<file path="config.mk">
export PLATFORM = asap7
export DESIGN_NAME = oled_spi_arbiter
export DESIGN_NICKNAME = d
export VERILOG_FILES = /design/src/rtl/oled_spi_arbiter.sv
export SDC_FILE = /design/constraint.sdc
export NUM_CORES = 1
export LEC_CHECK = 0
export BUFFER_PORTS_ARGS = -buffer_cell BUFx2_ASAP7_75t_R
export CORE_MARGIN = 1.5
export CORE_UTILIZATION = 50
export CORNER = TC
export DETAILED_ROUTE_END_ITERATION = 8
export GPL_TIMING_DRIVEN = 0
export HOLD_SLACK_MARGIN = 5.0
export PLACE_DENSITY = 0.77
export SYNTH_ARGS = -nofsm -noshare
export SYNTH_HDL_FRONTEND = slang
export SYNTH_SLANG_ARGS = --single-unit
</file>
<file path="constraint.sdc">
# times in ps, capacitances in fF
create_clock -name sysClkIn -period 344 [get_ports sysClkIn]
set_input_delay 34.4 -clock sysClkIn [delete_from_list [all_inputs] [get_ports sysClkIn]]
set_output_delay 34.4 -clock sysClkIn [all_outputs]
set_load 1 [all_outputs]
</file>
<file path="src/rtl/oled_spi_arbiter.sv">
// Round-robin arbiter that shares one spi_controller and the OLED DC pin
// between several byte-stream requesters. A grant is held for a whole burst.
// Each byte carries its own DC value. A DC change inserts a setup delay
// before the byte is offered to the SPI controller.
module oled_spi_arbiter #(
    parameter int NUM_REQ         = 3,
    parameter int DC_SETUP_CYCLES = 4
) (
    input  logic                   sysClkIn,
    input  logic                   sysRstIn,
    input  logic [NUM_REQ-1:0]     reqValidIn,
    output logic [NUM_REQ-1:0]     reqReadyOut,
    input  logic [8*NUM_REQ-1:0]   reqDataIn,
    input  logic [NUM_REQ-1:0]     reqDcIn,
    input  logic [NUM_REQ-1:0]     reqLastIn,
    output logic [NUM_REQ-1:0]     grantOut,
    output logic                   busyOut,
    output logic [15:0]            burstCntOut,
    output logic                   spiValidOut,
    input  logic                   spiReadyIn,
    output logic [7:0]             spiDataOut,
    output logic                   DC
);

    localparam int PTR_W      = (NUM_REQ > 1) ? $clog2(NUM_REQ) : 1;
    localparam int SETUP_W    = (DC_SETUP_CYCLES > 1) ? $clog2(DC_SETUP_CYCLES) : 1;
    localparam int SETUP_LAST = (DC_SETUP_CYCLES > 0) ? DC_SETUP_CYCLES - 1 : 0;

    typedef enum logic [2:0] {
        IDLE,
        ACCEPT,
        SETUP,
        SEND,
        WAIT_BUSY,
        WAIT_DONE
    } state_t;

    state_t               state_q, state_d;
    logic [NUM_REQ-1:0]   grant_q, grant_d;
    logic [PTR_W-1:0]     gnt_idx_q, gnt_idx_d;
    logic [PTR_W-1:0]     rr_q, rr_d;
    logic [15:0]          cnt_q, cnt_d;
    logic [7:0]           data_q, data_d;
    logic                 last_q, last_d;
    logic                 dc_q, dc_d;
    logic                 valid_q, valid_d;
    logic [SETUP_W-1:0]   setup_q, setup_d;

    logic                 sel_valid;
    logic [7:0]           sel_data;
    logic                 sel_dc;
    logic                 sel_last;

    logic                 arb_found;
    logic [PTR_W-1:0]     arb_idx;
    logic [NUM_REQ-1:0]   arb_onehot;

    // Select the byte, DC and last flag of the current grant holder
    always_comb begin
        sel_valid = 1'b0;
        sel_data  = '0;
        sel_dc    = 1'b0;
        sel_last  = 1'b0;
        for (int unsigned i = 0; i < NUM_REQ; i++) begin
            if (grant_q[i]) begin
                sel_valid = reqValidIn[i];
                sel_data  = reqDataIn[i*8 +: 8];
                sel_dc    = reqDcIn[i];
                sel_last  = reqLastIn[i];
            end
        end
    end

    // Round-robin search: first requesting index after rr_q, with wrap-around
    always_comb begin
        arb_found  = 1'b0;
        arb_idx    = '0;
        arb_onehot = '0;
        for (int unsigned k = 1; k <= NUM_REQ; k++) begin
            for (int unsigned i = 0; i < NUM_REQ; i++) begin
                if (!arb_found && reqValidIn[i] &&
                    (((32'(rr_q) + k) % NUM_REQ) == i)) begin
                    arb_found     = 1'b1;
                    arb_idx       = PTR_W'(i);
                    arb_onehot    = '0;
                    arb_onehot[i] = 1'b1;
                end
            end
        end
    end

    // Next-state and datapath updates for the burst FSM
    always_comb begin
        state_d   = state_q;
        grant_d   = grant_q;
        gnt_idx_d = gnt_idx_q;
        rr_d      = rr_q;
        cnt_d     = cnt_q;
        data_d    = data_q;
        last_d    = last_q;
        dc_d      = dc_q;
        valid_d   = 1'b0;
        setup_d   = setup_q;
        case (state_q)
            IDLE: begin
                if (arb_found) begin
                    grant_d   = arb_onehot;
                    gnt_idx_d = arb_idx;
                    cnt_d     = '0;
                    state_d   = ACCEPT;
                end
            end
            ACCEPT: begin
                if (sel_valid) begin
                    data_d = sel_data;
                    last_d = sel_last;
                    if (sel_dc != dc_q) begin
                        dc_d    = sel_dc;
                        setup_d = '0;
                        state_d = (DC_SETUP_CYCLES == 0) ? SEND : SETUP;
                    end else begin
                        state_d = SEND;
                    end
                end
            end
            SETUP: begin
                if (setup_q == SETUP_W'(SETUP_LAST)) begin
                    state_d = SEND;
                end else begin
                    setup_d = setup_q + 1'b1;
                end
            end
            SEND: begin
                if (spiReadyIn) begin
                    valid_d = 1'b1;
                    state_d = WAIT_BUSY;
                end
            end
            WAIT_BUSY: begin
                if (!spiReadyIn) begin
                    state_d = WAIT_DONE;
                end
            end
            WAIT_DONE: begin
                if (spiReadyIn) begin
                    if (cnt_q != 16'hFFFF) begin
                        cnt_d = cnt_q + 16'd1;
                    end
                    if (last_q) begin
                        rr_d    = gnt_idx_q;
                        grant_d = '0;
                        state_d = IDLE;
                    end else begin
                        state_d = ACCEPT;
                    end
                end
            end
            default: state_d = IDLE;
        endcase
    end

    // State and datapath registers with synchronous reset
    always_ff @(posedge sysClkIn) begin
        if (sysRstIn) begin
            state_q   <= IDLE;
            grant_q   <= '0;
            gnt_idx_q <= '0;
            rr_q      <= PTR_W'(NUM_REQ - 1);
            cnt_q     <= '0;
            data_q    <= '0;
            last_q    <= 1'b0;
            dc_q      <= 1'b0;
            valid_q   <= 1'b0;
            setup_q   <= '0;
        end else begin
            state_q   <= state_d;
            grant_q   <= grant_d;
            gnt_idx_q <= gnt_idx_d;
            rr_q      <= rr_d;
            cnt_q     <= cnt_d;
            data_q    <= data_d;
            last_q    <= last_d;
            dc_q      <= dc_d;
            valid_q   <= valid_d;
            setup_q   <= setup_d;
        end
    end

    assign reqReadyOut = (state_q == ACCEPT) ? grant_q : '0;
    assign grantOut    = grant_q;
    assign busyOut     = (state_q != IDLE);
    assign burstCntOut = cnt_q;
    assign spiValidOut = valid_q;
    assign spiDataOut  = data_q;
    assign DC          = dc_q;

endmodule
</file>
==> results of run 1 <==
-- worst min-delay path, stage by stage --
cell and delay, ps:
BUFx2 19, OR5x1 24, OAI21x1 8
-- where the power goes --
| part | switching (W) | internal [W] | total, W |
|---|---|---|---|
| Clock | 0.0000429 | 0.0000323 | 0.0000751 |
| Combinational | 0.0000324 | 0.0000363 | 0.0000687 |
| Sequential | 0.00000446 | 0.000141 | 0.000145 |
-- cell families (layout without fill, tap and decap cells) --
kind of cell               after synthesis  after routing
and+or+nand+nor                         91             91
xor gates and xnor gates                 1              1
adders and majority gates                1              1
AOI/OAI and AO/OA                       93             93
buffers and inverters                   62            137
DFF                                     39             39
-- metal layers --
layer,up-vias,global-route usage
M6,0,0
M2,1439,0.157
M7,-,0
M5,0,0.0395
M3,214,0.134
M4,65,0.0222
M1,1157,-
-- cell usage in the layout (no fill, tap or decap), types with 9 or more instances in the layout --
cell and count:
AND3x1 11, INVx1 45, OAI21x1 9, AND2x2 9, OR3x1 10, BUFx2 85, OA21x2 22, AO21x1 21
DFFHQNx1 39, AO221x1 12, OA211x2 16, NAND2x1 19, NOR2x1 19
-- final timing paths --
kind	to	slack (ps)	cells after the start
max	burstCntOut[13]	23	8
max reg2reg	burstCntOut[13]	23	8
min reg2reg	burstCntOut[10]	56	1
min	burstCntOut[5]	13	3
-- flip-flops by register name, summed over array words and instances (netlist names), 2 cells and up --
signal,cells
burstCntOut,16
spiDataOut,8
grantOut,3
state_q,3
gnt_idx_q,2
rr_q,2
setup_q,2
-- stage by stage --
| step | area (sq um) | total power [W] | cells | hold slack [ps] |
|---|---|---|---|---|
| 2_1_floorplan | 34.1 | 0.000202 | 287 | 49.5 |
| 3_3_place_gp | 40.8 | 0.000220 | 415 | 56.9 |
| 3_5_place_dp | 40.8 | 0.000220 | 415 | 57.3 |
| 4_1_cts | 41.5 | 0.000290 | 422 | 11.3 |
| 5_1_grt | 41.5 | 0.000297 | 422 | 11.1 |
| 6_report | 41.5 | 0.000289 | 422 | 13.4 |
-- layout make-up --
type	count	area, sq um
plain buffers	17	1.60
multi-input cells	186	19.2
clock buffers	7	0.685
repair buffers	68	4.96
inverters	45	1.97
well taps	60	1.75
fillers	407	25.0
flip-flops and latches	39	11.4
==> metrics.cfg, run 1 <==
[pwr]
p_per_area_mw_per_mm2 = 6960
ir_drop_uv = 1950
p_leak_nw = 39.3

[setup_path]
cp.buffers_inverters = 2
cp_slowest_cell = DFFHQNx1
cp_max_fo = 8
crit_path_end_kind = register
start_kind = register
cp_top_family = simple AND/OR/NAND/NOR gates
cp_common_cell = BUFx6f
path_cells = OR4x1 -> BUFx6f -> OR3x2 -> OR2x2 -> BUFx6f -> OR3x1 -> AO21x1 -> AO32x1
max_stage_delay_ps = 75
crit_type = reg2reg
cp.arrival_ps = 374
crit_start = burstCntOut[1]
r2r-start = burstCntOut[1]
worstPathRequired_ps = 398

[drt]
drt_iter0_markers = 44
highest_layer = M5
wl_m3_microns = 339
dr_total_vias = 2875
dr.pass1.iters = 4
drt_wl_total_microns = 734
drc = 0
wl_m4_microns = 66
wl_m2_microns = 269
wire_per_inst_microns = 1.74
viasPerCell = 6.81
ant_nets = 0

[die]
start_util = 0.513
io_pins = 69
dieWidth_microns = 11.3
core_area_sq_um = 66.5
rows = 30
dieArea_sq_um = 127
die_h_microns = 11.3

[synthesis]
synth_comb_area_leader = compound AO/OA/AOI/OAI gates
syn_area_sq_um = 34.1
synth_simple_gate_area_frac = 0.245
async_flop_share = 0
synth-xor-area-share = 0.00470
synthDistinctLibCells = 29
yosysSeqAreaShare = 0.333
yosysWarnings = 1
synth_common_cells = INVx1, DFFHQNx1, OA21x2, AO21x1
synth_area_per_cell_sq_um = 0.119
yosys.area.top_type = DFFHQNx1
synth.area.top_cells = DFFHQNx1, OA21x2, INVx1, OA211x2, AO21x1
synth-adder-area-share = 0.00385
synth-seq-cells = 39
synth_cells = 287
synthDominantCellAreaShare = 0.333
synth_compound_area_frac = 0.308
synth.most_common_cell = INVx1
synth_ff_type = DFFHQNx1
synth_fp_nets = 323

[sta]
slew_viol_final = 0
setup_violations = 0
layout_setup_ws_ps = 23.3
hold_viol_final = 0
worst_pin_slew_ps = 58.4
timing.fmax_ghz = 3.12
skew_ps = 5.66
rsz0062_at_grt = false
final.min_clock_period_ps = 321
setup_tns_ps = 0
finalCritPeriodShare = 0.932
relSlewSlack = 0.818

[global_routing]
first_global_vias = 2657
grt_pass1_wl_mm = 1.18
grt_max_degree = 12
gr-total-overflow = 0
grtUsageTotal = 0.0718

[clocking]
cts_tree = done
hold_buffers = 0
cts_root_buf = BUFx2
clk_path_buf_depth = 2
ctsResizeCount = 0
cts_setup_buffers = 0
cts_buffers = 5
clkLatencyLatePin_ps = 54
h-tree-depth = 2
clock-sinks = 39
clk_pin_slew_ps = 36

[job]
drv_cap = 0

[cells_and_area]
syn_to_final_growth_pct = 21.7
antennaDiodeCount = 0
post-route-util = 0.624
drive_gt1_frac = 0.406
layout.nets = 398

[worst_hold_path]
min_path_type = in2reg
hp-start = sysRstIn

[place]
gp_congestion = 0.548
dp_hpwl_microns = 586
portBuffers = 68
post-place-ws_ps = 28.4

[run_status]
outcome = finished, final reports clean

No activity file was read; power rests on OpenSTA's default activity.
==> inputs of run 2 (changes only) <==
- ABC_AREA: unset -> 1
- PLACE_DENSITY: 0.77 -> 0.75
==> metrics.cfg, run 2 <==
[run_status]
outcome = finished, final reports clean

[die]
dieArea_sq_um = 142
io_pins = 69
rows = 32
die_h_microns = 11.9
core_area_sq_um = 76.5
start_util = 0.518
dieWidth_microns = 11.9

[worst_hold_path]
hp-start = spiReadyIn
hold_depth = 3
hold_end = spiValidOut
min_path_type = in2reg

[setup_path]
worstPathRequired_ps = 383
reg2reg_to = burstCntOut[13]
r2r_slack_ps = 18
cp.arrival_ps = 366
crit_type = reg2reg
cp_max_fo = 10
crit_path_end_kind = register
rr_worst_depth = 11
start_kind = register
r2r-start = burstCntOut[1]

[synthesis]
synth_ff_type = DFFHQNx1
yosys.area.top_type = DFFHQNx1
synthDistinctLibCells = 28
synth-seq-cells = 39
yosysSeqAreaShare = 0.287
yosysWarnings = 1
synth.area.top_cells = DFFHQNx1, NOR2x1, AND3x1, OA21x2, OAI21x1
syn_area_sq_um = 39.6
synth_common_cells = INVx1, NOR2x1, DFFHQNx1, AND3x1, NAND2x1
synth_cells = 345
synth.most_common_cell = INVx1
synthDominantCellAreaShare = 0.287
synth_area_per_cell_sq_um = 0.115
async_flop_share = 0
synth_fp_nets = 381

[sta]
final.min_clock_period_ps = 326
timing.fmax_ghz = 3.06
layout_setup_ws_ps = 17.7
whs_ps = 13.3
hold_viol_final = 0
rsz0062_at_grt = false
setup_violations = 0
setup_tns_ps = 0
finalCritPeriodShare = 0.949
worst_pin_slew_ps = 75.5
skew_ps = 6.65
relSlewSlack = 0.764
slew_viol_final = 0

[global_routing]
grtUsageTotal = 0.0724
grt_pass1_wl_mm = 1.34
gr-total-overflow = 0
first_global_vias = 3009
grt_max_degree = 13

[clocking]
clock-sinks = 39
cts_buffers = 5
h-tree-depth = 2
cts_tree = done
cts_root_buf = BUFx2
clk_path_buf_depth = 2
clk_pin_slew_ps = 40
ctsResizeCount = 0
clkLatencyLatePin_ps = 55

[cells_and_area]
post-route-util = 0.619
fill_cells = 448
mostFrequentLayoutCells = BUFx2, INVx1, NOR2x1
layout_commonest_cell = BUFx2
largest_reg_flops = 16
antennaDiodeCount = 0
drive_gt1_frac = 0.390
syn_to_final_growth_pct = 19.5
layout.nets = 458

[drt]
viasPerCell = 6.39
dr_total_vias = 3114
ant_nets = 0
dr.pass1.iters = 4
wire_per_inst_microns = 1.68
drt_wl_total_microns = 820
drt_iter0_markers = 38
drc = 0

[place]
portBuffers = 68
post-place-ws_ps = 15.7
dp_hpwl_microns = 670
gp_congestion = 0.545

[pwr]
p_per_area_mw_per_mm2 = 12500
ir_drop_uv = 2920
p_leak_nw = 42.6

[job]
drv_cap = 0

## run 2: changes by cell type after synthesis, moves of 10 or more
cell / delta
AND3x1: +21
OAI21x1: +13
OA22x2: +10
OA211x2: -14
AO221x1: -12
NOR2x1: +22
## run 2: worst max-delay path, cell delays in order (launching register included)
cell and delay (ps):
DFFHQNx1 73, NOR2x2 27, INVx2 19, NOR3x2 24, NAND3x2 27, NOR2x2 17, NAND3x1 22, NOR2x1 16
AOI21x1 25, BUFx6f 31, NAND2x1 13, AOI21x1 13
## run 2: cells by family after synthesis
kind of cell	synth area share
flip-flops	0.287
AND/OR/NAND/NOR	0.351
XOR/XNOR	0.00405
buffers and inverters	0.0979
AO/OA/AOI/OAI	0.260
## run 2: per-layer routing
metal / wire, microns / global-route usage
M2: 330 / 0.157
M4: 57 / 0.0213
M6: 0 / 0
M7: 0 / 0
M3: 375 / 0.141
M5: 57 / 0.0338
## run 2: worst max path at each step
stage | start | end | depth (start not counted)
6_report | burstCntOut[1] | burstCntOut[13] | 11
5_1_grt | burstCntOut[1] | burstCntOut[6] | 11
4_1_cts | burstCntOut[0] | burstCntOut[13] | 11
3_5_place_dp | burstCntOut[0] | burstCntOut[9] | 11
3_3_place_gp | burstCntOut[0] | burstCntOut[7] | 11
2_1_floorplan | burstCntOut[0] | burstCntOut[7] | 11
## run 2: through the flow
stage          instances  power, W  cell area [sq um]
2_1_floorplan        345  0.000460               39.6
3_3_place_gp         477  0.000516               46.5
3_5_place_dp         477  0.000518               46.5
4_1_cts              486  0.000593               47.3
5_1_grt              487  0.000616               47.4
6_report             487  0.000591               47.4
## run 2: layout make-up
class / instances / area, sq um / share of cell area
buffer: 15 / 1.24 / 0.0262
clock buffer: 7 / 0.685 / 0.0145
clock inverter: 1 / 0.0729 / 0.00154
inverter: 58 / 2.64 / 0.0557
multi-input combinational: 233 / 24.4 / 0.515
sequential: 39 / 11.4 / 0.240
tap: 64 / 1.87 / 0.0394
timing repair buffer: 70 / 5.12 / 0.108
## run 2: what timing repair did
action,in CTS,in global routing
hold endpoints to repair,1,0
hold buffers,1,0
setup buffers,0,1
setup endpoints to repair,0,3
## run 2: where the power goes
group	switching [W]	leakage (nW)	internal, W
logic	0.000172	33.1	0.000130
registers	0.0000285	8.64	0.000181
clock network	0.0000456	0.861	0.0000334
